[config.mk]
export PLATFORM = asap7
export DESIGN_NAME = mul_shift_add_8bit
export DESIGN_NICKNAME = d
export VERILOG_FILES = /design/src/rtl/alu_pkg.sv /design/src/rtl/mul_shift_add_dp.sv /design/src/rtl/mul_shift_add_8bit.sv
export SDC_FILE = /design/constraint.sdc
export NUM_CORES = 1
export LEC_CHECK = 0
export ABC_AREA = 0
export BUFFER_PORTS_ARGS = -buffer_cell BUFx2_ASAP7_75t_R
export CORE_MARGIN = 2
export CORE_UTILIZATION = 30
export CORNER = WC
export DETAILED_ROUTE_END_ITERATION = 6
export PLACE_DENSITY = 0.5
export SETUP_SLACK_MARGIN = 50.0
export SLEW_MARGIN = 20
export SYNTH_ARGS = -nofsm -noshare
export SYNTH_HDL_FRONTEND = slang
export SYNTH_HIERARCHICAL = 1
export SYNTH_MINIMUM_KEEP_SIZE = 0
export SYNTH_SLANG_ARGS = --single-unit
[constraint.sdc]
# times in ps, capacitances in fF
create_clock -name clk -period 730 [get_ports clk]
set_clock_uncertainty 20 [all_clocks]
set_input_delay 146 -clock clk [delete_from_list [all_inputs] [get_ports clk]]
set_output_delay 146 -clock clk [all_outputs]
set_load 0.5 [all_outputs]
[src/rtl/alu_pkg.sv]
// Shared ALU definitions: operand width and the multiplier FSM state type.
package alu_pkg;

   localparam int unsigned ALU_WIDTH = 8;

   typedef enum logic [1:0] {
      MUL_IDLE = 2'd0,
      MUL_RUN  = 2'd1,
      MUL_DONE = 2'd2
   } mul_state_t;

endpackage

[src/rtl/mul_shift_add_dp.sv]
// Shift-and-add multiplier datapath: operand shifters, accumulator and iteration counter.
module mul_shift_add_dp
   import alu_pkg::*;
#(
   parameter int unsigned WIDTH = ALU_WIDTH
) (
   input  logic               clk,
   input  logic               reset,
   input  logic               load_i,
   input  logic               step_i,
   input  logic [WIDTH-1:0]   a_i,
   input  logic [WIDTH-1:0]   b_i,
   output logic [2*WIDTH-1:0] acc_sum_o,
   output logic               last_o
);

   localparam int unsigned CntW = $clog2(WIDTH);

   logic [2*WIDTH-1:0] mcand_q, mcand_d;
   logic [WIDTH-1:0]   mplier_q, mplier_d;
   logic [2*WIDTH-1:0] acc_q, acc_d;
   logic [CntW-1:0]    cnt_q, cnt_d;
   logic [2*WIDTH-1:0] acc_sum;

   // Accumulator value after the current step; also the final product on the last step.
   always_comb begin
      acc_sum = mplier_q[0] ? (acc_q + mcand_q) : acc_q;
   end

   always_comb begin
      mcand_d  = mcand_q;
      mplier_d = mplier_q;
      acc_d    = acc_q;
      cnt_d    = cnt_q;
      if (load_i) begin
         mcand_d  = {{WIDTH{1'b0}}, a_i};
         mplier_d = b_i;
         acc_d    = '0;
         cnt_d    = '0;
      end else if (step_i) begin
         acc_d    = acc_sum;
         mcand_d  = mcand_q << 1;
         mplier_d = mplier_q >> 1;
         cnt_d    = cnt_q + 1'b1;
      end
   end

   always_ff @(posedge clk) begin
      if (reset) begin
         mcand_q  <= '0;
         mplier_q <= '0;
         acc_q    <= '0;
         cnt_q    <= '0;
      end else begin
         mcand_q  <= mcand_d;
         mplier_q <= mplier_d;
         acc_q    <= acc_d;
         cnt_q    <= cnt_d;
      end
   end

   assign acc_sum_o = acc_sum;
   assign last_o    = (cnt_q == CntW'(WIDTH - 1));

endmodule

[src/rtl/mul_shift_add_8bit.sv]
// Multi-cycle unsigned multiplier: start/busy/done control FSM around the shift-add datapath.
module mul_shift_add_8bit
   import alu_pkg::*;
#(
   parameter int unsigned WIDTH = ALU_WIDTH
) (
   input  logic               clk,
   input  logic               reset,
   input  logic               start,
   input  logic [WIDTH-1:0]   a,
   input  logic [WIDTH-1:0]   b,
   output logic               busy,
   output logic               done,
   output logic [2*WIDTH-1:0] product
);

   mul_state_t         state_q, state_d;
   logic [2*WIDTH-1:0] product_q, product_d;
   logic               accept;
   logic               step;
   logic               last;
   logic [2*WIDTH-1:0] acc_sum;

   // Start is only honoured when no operation is in flight.
   assign accept = start && ((state_q == MUL_IDLE) || (state_q == MUL_DONE));
   assign step   = (state_q == MUL_RUN);

   mul_shift_add_dp #(
      .WIDTH (WIDTH)
   ) u_dp (
      .clk       (clk),
      .reset     (reset),
      .load_i    (accept),
      .step_i    (step),
      .a_i       (a),
      .b_i       (b),
      .acc_sum_o (acc_sum),
      .last_o    (last)
   );

   always_comb begin
      state_d = state_q;
      unique case (state_q)
         MUL_IDLE: if (start) state_d = MUL_RUN;
         MUL_RUN:  if (last) state_d = MUL_DONE;
         MUL_DONE: state_d = start ? MUL_RUN : MUL_IDLE;
         default:  state_d = MUL_IDLE;
      endcase
   end

   always_comb begin
      product_d = product_q;
      if (step && last) begin
         product_d = acc_sum;
      end
   end

   always_ff @(posedge clk) begin
      if (reset) begin
         state_q   <= MUL_IDLE;
         product_q <= '0;
      end else begin
         state_q   <= state_d;
         product_q <= product_d;
      end
   end

   assign busy    = (state_q == MUL_RUN);
   assign done    = (state_q == MUL_DONE);
   assign product = product_q;

endmodule

==> results by stage, run 1 <==
Status:
- The flow ran to the end, and the final reports show no timing, DRC or antenna violations.

Routing:
- The count of nets left with antenna violations once routing finished came out at 0.
- The first routing iteration left 78 violations.
- The detailed-route wire length per cell is 1.94 um.
- The routed design uses 98 um of M4 wire.
- For this run, the detailed router's first-pass iteration total came to 4.
- The routed via count divided by cell count is 6.72.
- The final layout contains routed wiring with a total length of 1190 um.
- The total via count after detailed routing is 4127.
- The final routed DRC violation total is 0.
- The M3 wire length is 524 um.
- The M2 layer wirelength in the final routing is 550 um.

Pwr:
- The worst-case IR drop observed on VDD is 0.698 mV.
- Net switching is 28.6% of the power.
- The clock share of power is 30.9%.
- Combinational logic is responsible for 19.1% of the overall power.
- The leakage power figure is 853 nW.
- The part of the power in registers is 50.0%.
- Internal power comes to 122 uW.
- The overall power of the completed layout is 173 uW.
- The switching power is 49.4 uW.
- The power per standard cell area is 2620 nW/um^2.

STA:
- The shortest clock period the worst path allows after layout is 656 ps.
- The worst relative slew slack is 29.7%.
- Across all setup checks in the final design, the least slack found is 74.5 ps.
- The number of setup violations in the final report is 0.
- The actual slew at the worst max-slew pin is 225 ps.
- The count of pins over their slew limit is 0.
- Setup repair after global routing left no endpoint under its margin.
- The final hold violation count came to 0.
- In the final timing run, aggregate negative setup slack is 0 ps.
- Static timing analysis puts the maximum clock frequency at 1530 MHz.
- After layout, the worst path uses 89.8% of the clock period.

Clock network:
- In this run the number of H-tree levels came out at 3.
- The number of buffers inserted by post-CTS setup repair is 0.
- The clock tree from TritonCTS is done.
- For this design, the CTS-stage hold fixing added 0 buffers.
- Once the clock tree was built, the resizer swapped 0 gates to a different size.
- The clock tree buffer depth is 2.
- The tree is rooted in a BUFx4.
- Clock-pin slew was measured on the worst setup and hold paths at 31 ps.
- The number of clock buffers added by TritonCTS is 9.
- The clock latency of the later-clocked register in the worst-skew pair is 91 ps.
- The total number of clock tree sinks is 61.

Placement:
- In this run the tool buffered the top-level ports with 36 buffer cells.
- The HPWL after detailed placement is 895 um.
- In this run the cell area measured after placement is 64.0 um^2.
- The last weighted congestion value of the routability-driven placer is 0.539.
- The post-placement setup slack is 75.3 ps.

Floorplan:
- 37 I/O pins were placed.
- The die height is 18.4 um.
- The region available for standard cell placement spans 201 um^2.
- The starting density of the core is 31.0%.
- The floorplan row count is 52.
- From left edge to right edge, the die measures 18.4 um.
- The full die area is 339 um^2.

Layout:
- The layout filler cell count is 950.
- The area of combinational cells with multiple inputs is 38.1 um^2.
- The sequential cells in the finished layout cover a total of 17.8 um^2.
- The number of nets in the final layout is 526.
- The final design area excluding fillers is 65.8 um^2.
- 0 antenna diodes ended up in the layout.
- The area growth from synthesis to layout is 5.76%.
- The fraction of final layout cells sized beyond drive strength 1 is 39.6%.

Critical path:
- The peak fanout along the critical path is 5.
- The worst setup path is launched from a flop.
- The start-to-end type of the worst setup path is reg2reg.
- The kind of capture point of the worst setup path is a flop.
- At the worst endpoint, the required time is 782 ps.
- Data arrives at the worst endpoint at 707 ps.

Logic synthesis:
- The fraction of registers with async set or reset after synthesis is 0%.
- The share of the synthesized area in the top cell type is 28.6%.
- The number of unique standard cell types used by synthesis is 46.
- The synthesized design spends more area on one cell type than any other, namely DFFHQNx1.
- The number of synthesis warnings is 33.
- The post-synthesis sequential element count is 61.
- A synthesized cell averages 0.124 um^2.
- After synthesis the cells add up to 62.2 um^2.
- The fraction of the yosys area taken by sequential cells is 28.6%.
- For this run, the leading register cell type out of synthesis is DFFHQNx1.
- Synthesis handed over a netlist of 502 instances.
- The number of nets in the synthesized netlist is 522.
- Yosys attributes the largest share of cell area to DFFHQNx1 29%, NOR2x1 6.2%, OA211x2 6.0%.

Min path:
- The class of the tightest hold or removal check is in2reg.

Global routing:
- The combined global-route utilization of all metal layers is 4.32%.
- The wire length of the first global-routing pass is 1900 um.
- The total overflow left after global routing is 0.
- The number of global-route vias before repair was 3783.
- The maximum number of pins on one net before global-route repair is 33.

Run:
- The number of max-cap violations is 0.
## cells in the final DEF, fill, tap and decap left out, types with 14 or more instances in the layout
cell type and n:
DFFHQNx1 61, BUFx2 46, NOR2x1 44, NAND2x1 41, INVx1 38, OA211x2 32
XNOR2x2 23, AOI21x1 23, AND2x2 22, AND5x1 17, XOR2x2 17, OR3x1 17
AO21x1 16, OAI21x1 16, AND3x1 14
## logic make-up after synthesis
group | count (synthesis) | synth area share, %
AO/OA/AOI/OAI | 116 | 21.4
XOR/XNOR | 44 | 11.4
adder cells (fa/ha/maj) | 8 | 1.80
buffers and inverters | 94 | 10.2
flip-flops | 61 | 28.6
AND/OR/NAND/NOR | 179 | 26.6
## routing by layer
layer / vias up / track usage, % / part of all wire (%)
M7: - / 0 / 0
M4: 14 / 1.95 / 8.2
M3: 162 / 7.69 / 44
M6: 0 / 0 / 0
M1: 1700 / - / -
M5: 0 / 1.08 / 1.5
M2: 2251 / 10.4 / 46
## critical path, cell delays in order (launching register included)
cell	delay (ps)
DFFHQNx1	110
NOR2x1	35
FAx1	45
MAJx2	56
OA211x2	60
OR4x1	77
AND2x2	45
XNOR2x1	31
NOR2x1	28
XNOR2x2	48
AND5x1	53
AO21x1	26
## path summary, 6_finish.rpt
kind / endpoint / slack, ps / from / cells after the start
max: product[10]$_SDFFE_PP0P_ / 74 / u_dp/mcand_q[0]$_SDFFE_PP0P_ / 11
min: u_dp/mplier_q[6]$_SDFFE_PP0P_ / 65 / b[6] / 3
max reg2reg: product[10]$_SDFFE_PP0P_ / 74 / u_dp/mcand_q[0]$_SDFFE_PP0P_ / 11
min reg2reg: u_dp/mplier_q[7]$_SDFFE_PP0P_ / 80 / u_dp/mplier_q[7]$_SDFFE_PP0P_ / 2
## through the flow
step                utilization [%]  hold slack [ps]  std cells
global placement               31.9             79.2        597
CTS                            32.6             59.9        612
floorplan                         -             76.4        502
finish                         32.8             64.8        614
detailed placement             31.9             79.4        597
global route                   32.8             55.6        614
## sequential cells by signal, indices dropped and copies added, names as in the netlist
signal	flops
product	16
u_dp/mcand_q	16
u_dp/cnt_q	3
state_q	2
u_dp/mplier_q	8
u_dp/acc_q	16
## cells in the mapped netlist (all sizes together), types with 2 or more instances
cell and instances:
OR2 7, AO21 25, OA22 2, INV 41
DFFHQN 61, BUF 53, OR4 6, XNOR2 27
AOI21 23, AND3 16, OR3 18, NOR2 44
MAJ 7, OA21 9, NAND2 41, AND5 17
OR5 2, OAI21 16, XOR2 17, AND4 5
OA211 32, AND2 22
## power by group through the flow
stage	Combinational (mW)	Sequential (mW)	Clock [mW]
6_report	0.0330	0.0863	0.0534
5_1_grt	0.0350	0.0865	0.0574
4_1_cts	0.0330	0.0863	0.0550
3_5_place_dp	0.0329	0.0893	0
3_3_place_gp	0.0328	0.0892	0
2_1_floorplan	0.0326	0.0874	0
## cell type report
type,count,share of cell area (%)
clock buffer,12,1.93
clock inverter,3,0.377
inverter,41,2.86
multi-input combinational,347,57.9
sequential,61,27.0
tap,104,4.61
timing repair buffer,46,5.32
Power figures use the tool's default switching activity.
==> run 2, diff against run 1 <==
Clock period 730 ps to 720 ps, I/O delays scaled along.
==> results by stage, run 2 (synthesized netlist as in run 1, its figures left out) <==
STA:
- The actual slew at the worst max-slew pin came to 222 ps (-3.51 ps).
- The worst hold slack came to 61.6 ps (-3.23 ps).
- The fraction of the cycle the final worst path needs is 90.2% (+0.38 points).
- Setup repair after global routing left no endpoint under its margin.
- The worst relative slew slack is 30.8% (+1.1 points).
- The count of pins over their slew limit was 0 (unchanged).
- The shortest clock period the worst path allows after layout is 649 ps (-6.26 ps).
- The setup total negative slack is 0 ps (unchanged).
- The final hold violation count is 0 (unchanged).
- The highest clock rate is 1540 MHz (+0.96%).
- The number of setup violations in the final report is 0 (unchanged).

Pwr:
- The leakage power figure was 863 nW (+1.2%).
- The largest vdd supply drop came to 0.955 mV (+37%).
- The overall power of the completed layout is 193 uW (+12%).
- The power per standard cell area is 2910 nW/um^2 (+11%).

Routing:
- The routed via count divided by cell count is 6.71 (-0.19%).
- The M2 layer wirelength in the final routing is 574 um (+4.4%).
- The initial detailed-routing violation count is 102 (+31%).
- The detailed-route wire length per cell is 1.98 um (+1.9%).
- The total length of routed wires came to 1220 um (+2.1%).
- The final routed DRC violation total is 0 (unchanged).
- The post-detailed-route count of antenna-violating nets is 0 (unchanged).
- The M3 wire length is 526 um (+0.38%).
- The M4 routed wirelength is 91 um (-7.1%).
- The iteration count of the initial detailed-routing pass is 2 (-2).
- The total via count after detailed routing is 4126 (-0.024%).
- The highest layer touched by signal routing is M5.

Global routing:
- The combined global-route utilization of all metal layers came to 4.34% (+0.024 points).
- The sum of overflow across all layers after global routing is 0 (unchanged).
- The maximum number of pins on one net before global-route repair was 26 (-21%).
- The wire length of the first global-routing pass is 1910 um (+0.42%).
- The number of global-route vias before repair came to 3803 (+0.53%).

Layout:
- The fraction of final layout cells sized beyond drive strength 1 is 39.7% (+0.12 points).
- In the layout the commonest cells are 61 x DFFHQNx1, 46 x BUFx2, 44 x NOR2x1.
- The final cell utilization of the core is 33.0% (+0.23 points).
- The area added between synthesis and finish is 6.51%.
- The library cell used most frequently in the layout, excluding fill and tap cells, is DFFHQNx1.
- The number of nets in the final layout is 526 (unchanged).
- The diode insertion count for antenna repair is 0 (unchanged).
- The final design area excluding fillers is 66.3 um^2 (+0.71%).

Floorplan:
- The die height came to 18.4 um (unchanged).
- The full die area came to 339 um^2 (unchanged).
- The I/O pin count was 37 (unchanged).
- The chip width was 18.4 um (unchanged).
- The floorplan row count is 52 (unchanged).
- The standard cell core area is 201 um^2 (unchanged).
- The starting density of the core is 31.0% (unchanged).

Status:
- The flow ran to the end, and the final reports show no timing, DRC or antenna violations.

Critical path:
- The peak fanout along the critical path is 5 (unchanged).
- The worst endpoint required time is 772 ps (-10 ps).
- STA classifies the critical path endpoint as a flop.
- The start-to-end type of the worst setup path is reg2reg.
- The critical path startpoint category is a flop.
- The data arrival at the endpoint of the critical path is 701 ps (-6 ps).

Clock network:
- The number of buffers inserted by post-CTS setup repair is 0 (unchanged).
- The total number of clock tree sinks was 61 (unchanged).
- The hold-fix buffer count after cts came to 0 (unchanged).
- The clock slew at the register clock pins of the worst setup and hold paths is 32 ps (about the same).
- TritonCTS built the clock tree.
- The master cell of the clock root buffer is BUFx4.
- The clock tree buffer depth is 2 (unchanged).
- The clock latency of the later-clocked register in the worst-skew pair was 93 ps (+2 ps).
- The total of cells resized after clock tree synthesis is 0 (unchanged).
- The H-tree level count was 3 (unchanged).
- The number of buffers created by CTS is 9 (unchanged).

Placement:
- The cell area after placement was 64.2 um^2 (+0.23%).
- The HPWL after detailed placement is 902 um (+0.73%).
- The number of buffers inserted by port buffering is 36 (unchanged).
- The last weighted congestion value of the routability-driven placer is 0.536 (-0.69%).

Min path:
- In this run the worst hold path is classified as in2reg.

Run:
- The number of max-cap violations is 0 (unchanged).
-- run 2: cell types whose count changed in the layout (fill, tap and decap cells not counted) --
cell	before	now
BUFx4f	0	1
BUFx6f	2	0
BUFx24	0	1
BUFx10	1	2
-- run 2: metrics by stage --
| stage | cells | worst slack, ps |
|---|---|---|
| CTS | 615 | 72.0 |
| detailed placement | 599 | 73.7 |
| finish | 615 | 70.7 |
| global route | 615 | 52.3 |
| global placement | 599 | 77.9 |
| floorplan | 502 | 104 |
-- run 2: per-layer routing --
layer,global-route usage [%],vias to the layer above
M1,-,1699
M2,10.5,2267
M3,7.67,145
M4,1.89,15
M5,1.20,0
M6,0,0
M7,0,-
-- run 2: path summary, 6_finish.rpt --
| kind | slack, ps | cells past startpoint | from | end |
|---|---|---|---|---|
| max | 71 | 11 | u_dp/mcand_q[0]$_SDFFE_PP0P_ | product[10]$_SDFFE_PP0P_ |
| min reg2reg | 80 | 2 | u_dp/mplier_q[7]$_SDFFE_PP0P_ | u_dp/mplier_q[7]$_SDFFE_PP0P_ |
| min | 62 | 3 | b[7] | u_dp/mplier_q[7]$_SDFFE_PP0P_ |
| max reg2reg | 71 | 11 | u_dp/mcand_q[0]$_SDFFE_PP0P_ | product[10]$_SDFFE_PP0P_ |
-- run 2: where the power goes --
group / leakage (nW) / switching (mW) / internal, mW
combinational: 665 / 0.0176 / 0.0151
clock: 39.0 / 0.0309 / 0.0411
sequential: 159 / 0.00431 / 0.0830
total: 863 / 0.0528 / 0.139
-- run 2: critical path: stages, from the launching register on --
cell,delay [ps]
DFFHQNx1,110
NOR2x1,33
FAx1,42
MAJx2,55
OA211x2,60
OR4x1,77
AND2x2,45
XNOR2x1,31
NOR2x1,28
XNOR2x2,48
AND5x1,53
AO21x1,25
-- run 2: area by class of cell --
class / count / area [um^2]
Tap cell: 104 / 3.03
Multi-Input combinational cell: 347 / 38.1
Inverter: 41 / 1.88
Clock buffer: 13 / 1.88
Clock inverter: 3 / 0.248
Timing Repair Buffer: 46 / 3.35
Sequential cell: 61 / 17.8
Fill cell: 972 / 135
==> run 3, diff against run 2 <==
Settings changed: PLACE_DENSITY 0.5 to 0.51, SYNTH_HIERARCHICAL 1 to unset, SYNTH_MINIMUM_KEEP_SIZE 0 to unset.
Clock period 720 ps to 540 ps, I/O delays scaled along.
==> results by stage, run 3 <==
Global routing:
- The maximum number of pins on one net before global-route repair is 29 (+12%).
- The number of global-route vias before repair is 3906 (+2.7%).
- The combined global-route utilization of all metal layers is 4.78% (+0.44 points).
- The sum of overflow across all layers after global routing is 0 (unchanged).
- The wire length of the first global-routing pass was 1980 um (+3.7%).

Critical path:
- The sum of buffers and inverters on the critical path is 0 (unchanged).
- The critical path goes through NOR2x2 > FAx1 > MAJx2 > OA211x2 > OR4x1 > OA211x2 > XNOR2x1 > OR5x1 > NAND3x1.
- The critical path startpoint category is a flop.
- The kind of capture point of the worst setup path is a flop.
- The worst endpoint required time is 590 ps (-182 ps).
- On the critical path, the stage with the largest delay is an instance of DFFHQNx1.
- The biggest cell delay along the critical path is 96 ps (-14 ps).
- The peak fanout along the critical path was 3 (-2).
- The top cell family by delay on the critical path is simple AND/OR/NAND/NOR gates.
- The start-to-end type of the worst setup path is reg2reg.
- In this design, the critical path's most frequently occurring cell is OA211x2.
- The data arrival at the endpoint of the critical path is 600 ps (-102 ps).

Clock network:
- The clock latency of the later-clocked register in the worst-skew pair is 91 ps (-2 ps).
- The number of buffers created by CTS is 9 (unchanged).
- CTS placed an instance of BUFx4 at the clock tree root.
- TritonCTS built the clock tree.
- The clock tree buffer depth is 2 (unchanged).
- The total number of clock tree sinks was 61 (unchanged).
- The clock slew at the register clock pins of the worst setup and hold paths is 31 ps (about the same).
- The hold-fix buffer count after cts was 0 (unchanged).
- The H-tree level count is 3 (unchanged).

Status:
- The flow ran to the end, but the final reports show violations.
- The checks that failed: negative setup slack.

Routing:
- The routed via count divided by cell count is 6.64 (-1.0%).
- The M3 wire length was 624 um (+19%).
- The M4 routed wirelength is 88 um (-3.3%).
- The final routed DRC violation total is 0 (unchanged).
- The initial detailed-routing violation count was 128 (+25%).
- The detailed-route wire length per cell is 2.03 um (+2.8%).
- The total via count after detailed routing came to 4084 (-1.0%).
- The iteration count of the initial detailed-routing pass was 3 (+1).
- The post-detailed-route count of antenna-violating nets is 0 (unchanged).
- The M2 layer wirelength in the final routing is 516 um (-10%).
- The total length of routed wires is 1250 um (+2.8%).

Floorplan:
- The standard cell core area was 192 um^2 (-4.5%).
- The full die area came to 324 um^2 (-4.3%).
- The die height is 18.0 um (-2.2%).
- The floorplan row count came to 51 (-1.9%).
- The starting density of the core is 30.6% (-0.33 points).
- The chip width is 18.0 um (-2.2%).
- The I/O pin count came to 37 (unchanged).

STA:
- The number of setup violations in the final report is 1 (+1).
- The worst relative slew slack is 50.6% (+20 points).
- Setup repair after global routing could not meet its margin everywhere.
- The shortest clock period the worst path allows after layout is 550 ps (-99.5 ps).
- The fraction of the cycle the final worst path needs is 102% (+12 points).
- The worst hold slack was 31.2 ps (-30.4 ps).
- The highest clock rate is 1820 MHz (+18%).
- The final hold violation count was 0 (unchanged).
- The count of pins over their slew limit is 0 (unchanged).
- The worst setup slack after layout was -9.76 ps (-80.5 ps).
- The actual slew at the worst max-slew pin is 158 ps (-63.4 ps).

Logic synthesis:
- The fraction of registers with async set or reset after synthesis is 0% (unchanged).
- The most frequently used flop master after synthesis is DFFHQNx1.
- The post-synthesis sequential element count is 61 (unchanged).
- The count of mapped cells out of synthesis is 470 (-6.4%).
- The number of unique standard cell types used by synthesis is 38 (-17%).
- The most area-hungry cell type in the Yosys netlist is DFFHQNx1.
- The area of the mapped netlist is 58.8 um^2 (-5.5%).
- The cell with the most instances after synthesis is DFFHQNx1.
- The share of the synthesized area in the top cell type came to 30.3% (+1.7 points).
- The per-instance average area after synthesis is 0.125 um^2 (+0.90%).
- The fraction of the yosys area taken by sequential cells is 30.3% (+1.7 points).
- Ranked by total cell area, the synthesized netlist is headed by DFFHQNx1 30%, NAND2x1 6.1%, XOR2x2 6.0%.
- By count the netlist is led by 61 x DFFHQNx1, 47 x BUFx2, 45 x INVx1.
- The number of nets in the synthesized netlist is 490 (-6.1%).
- The number of synthesis warnings was 1 (-97%).

Pwr:
- The leakage power figure was 858 nW (-0.59%).
- The power per standard cell area was 3690 nW/um^2 (+27%).
- The largest vdd supply drop came to 0.998 mV (+4.6%).

Layout:
- The diode insertion count for antenna repair is 0 (unchanged).
- The fraction of final layout cells sized beyond drive strength 1 was 47.2% (+7.4 points).
- In the layout the commonest cells are 78 x BUFx2, 61 x DFFHQNx1, 43 x INVx1.
- From synthesis to final layout, the design area changed by 11.0%.
- The number of nets in the final layout was 529 (+0.57%).
- The final cell count without fillers is 615 (unchanged).
- The final cell utilization of the core was 34.0% (+1.0 points).
- The most common library cell in the layout ignoring fill and taps is BUFx2.

Run:
- The number of max-cap violations is 0 (unchanged).

Placement:
- The number of buffers inserted by port buffering came to 36 (unchanged).
- The post-placement cell count is 596 (-0.50%).
- The last weighted congestion value of the routability-driven placer was 0.543 (+1.4%).
- The HPWL after detailed placement was 934 um (+3.6%).

Min path:
- The class of the tightest hold or removal check is in2reg.
-- run 3: where the power goes --
part | total, mW | switching (mW) | internal [mW]
logic | 0.0468 | 0.0238 | 0.0223
registers | 0.116 | 0.00473 | 0.111
clock network | 0.0778 | 0.0391 | 0.0387
-- run 3: cells by family after synthesis --
| family | synth area share (%) |
|---|---|
| fa+ha+maj | 2.80 |
| compound gates | 23.5 |
| buf+inv | 11.5 |
| flops | 30.3 |
| simple gates | 22.0 |
| xor+xnor | 9.90 |
-- run 3: layout make-up --
| type | instances | area [um^2] |
|---|---|---|
| tap | 102 | 2.97 |
| inverter | 45 | 2.00 |
| timing repair buffer | 86 | 6.58 |
| fill | 924 | 127 |
| sequential | 61 | 17.8 |
| multi-input combinational | 306 | 34.3 |
| clock inverter | 3 | 0.219 |
| clock buffer | 12 | 1.40 |
-- run 3: through the flow --
stage / cell area (um^2) / power (mW) / setup TNS [ps] / setup WS (ps)
6_report: 65.2 / 0.240 / -9.76 / -9.76
5_1_grt: 65.2 / 0.249 / -46.2 / -24.7
4_1_cts: 65.1 / 0.242 / -11.1 / -11.1
3_5_place_dp: 63.1 / 0.166 / -15.2 / -13.9
3_3_place_gp: 63.1 / 0.166 / -12.9 / -12.8
2_1_floorplan: 58.9 / 0.161 / -48.6 / -21.3
-- run 3: worst paths after layout --
| kind | from | endpoint | slack, ps | cells after the start |
|---|---|---|---|---|
| setup reg to reg | u_dp.mcand_q[0]$_SDFFE_PP0P_ | product[10]$_SDFFE_PP0P_ | -10 | 9 |
| hold / removal | b[5] | u_dp.mplier_q[5]$_SDFFE_PP0P_ | 31 | 3 |
| setup / recovery | u_dp.mcand_q[0]$_SDFFE_PP0P_ | product[10]$_SDFFE_PP0P_ | -10 | 9 |
| hold reg to reg | u_dp.mplier_q[1]$_SDFFE_PP0P_ | u_dp.mplier_q[1]$_SDFFE_PP0P_ | 58 | 1 |
-- run 3: worst reg2reg max path: cells and delay by family (launching register included) --
kind	cells	stage delay, ps
AND/OR/NAND/NOR	4	172
AO/OA/AOI/OAI	2	121
flip-flops	1	96
adder cells (fa/ha/maj)	2	81
XOR/XNOR	1	38
-- run 3: timing repair --
item | 4_1_cts | 5_1_grt
setup endpoints to repair | 19 | 23
pin swaps | 7 | 4
setup buffers | 3 | 1
resized for setup | 4 | 1
-- run 3: per-layer routing --
| metal | GRT usage, % | vias up | share of wire, % |
|---|---|---|---|
| M7 | 0 | - | 0 |
| M6 | 0 | 0 | 0 |
| M5 | 0.931 | 0 | 1.6 |
| M4 | 2.21 | 25 | 7.0 |
| M3 | 9.88 | 146 | 50 |
| M2 | 10.1 | 2268 | 41 |
| M1 | - | 1645 | - |
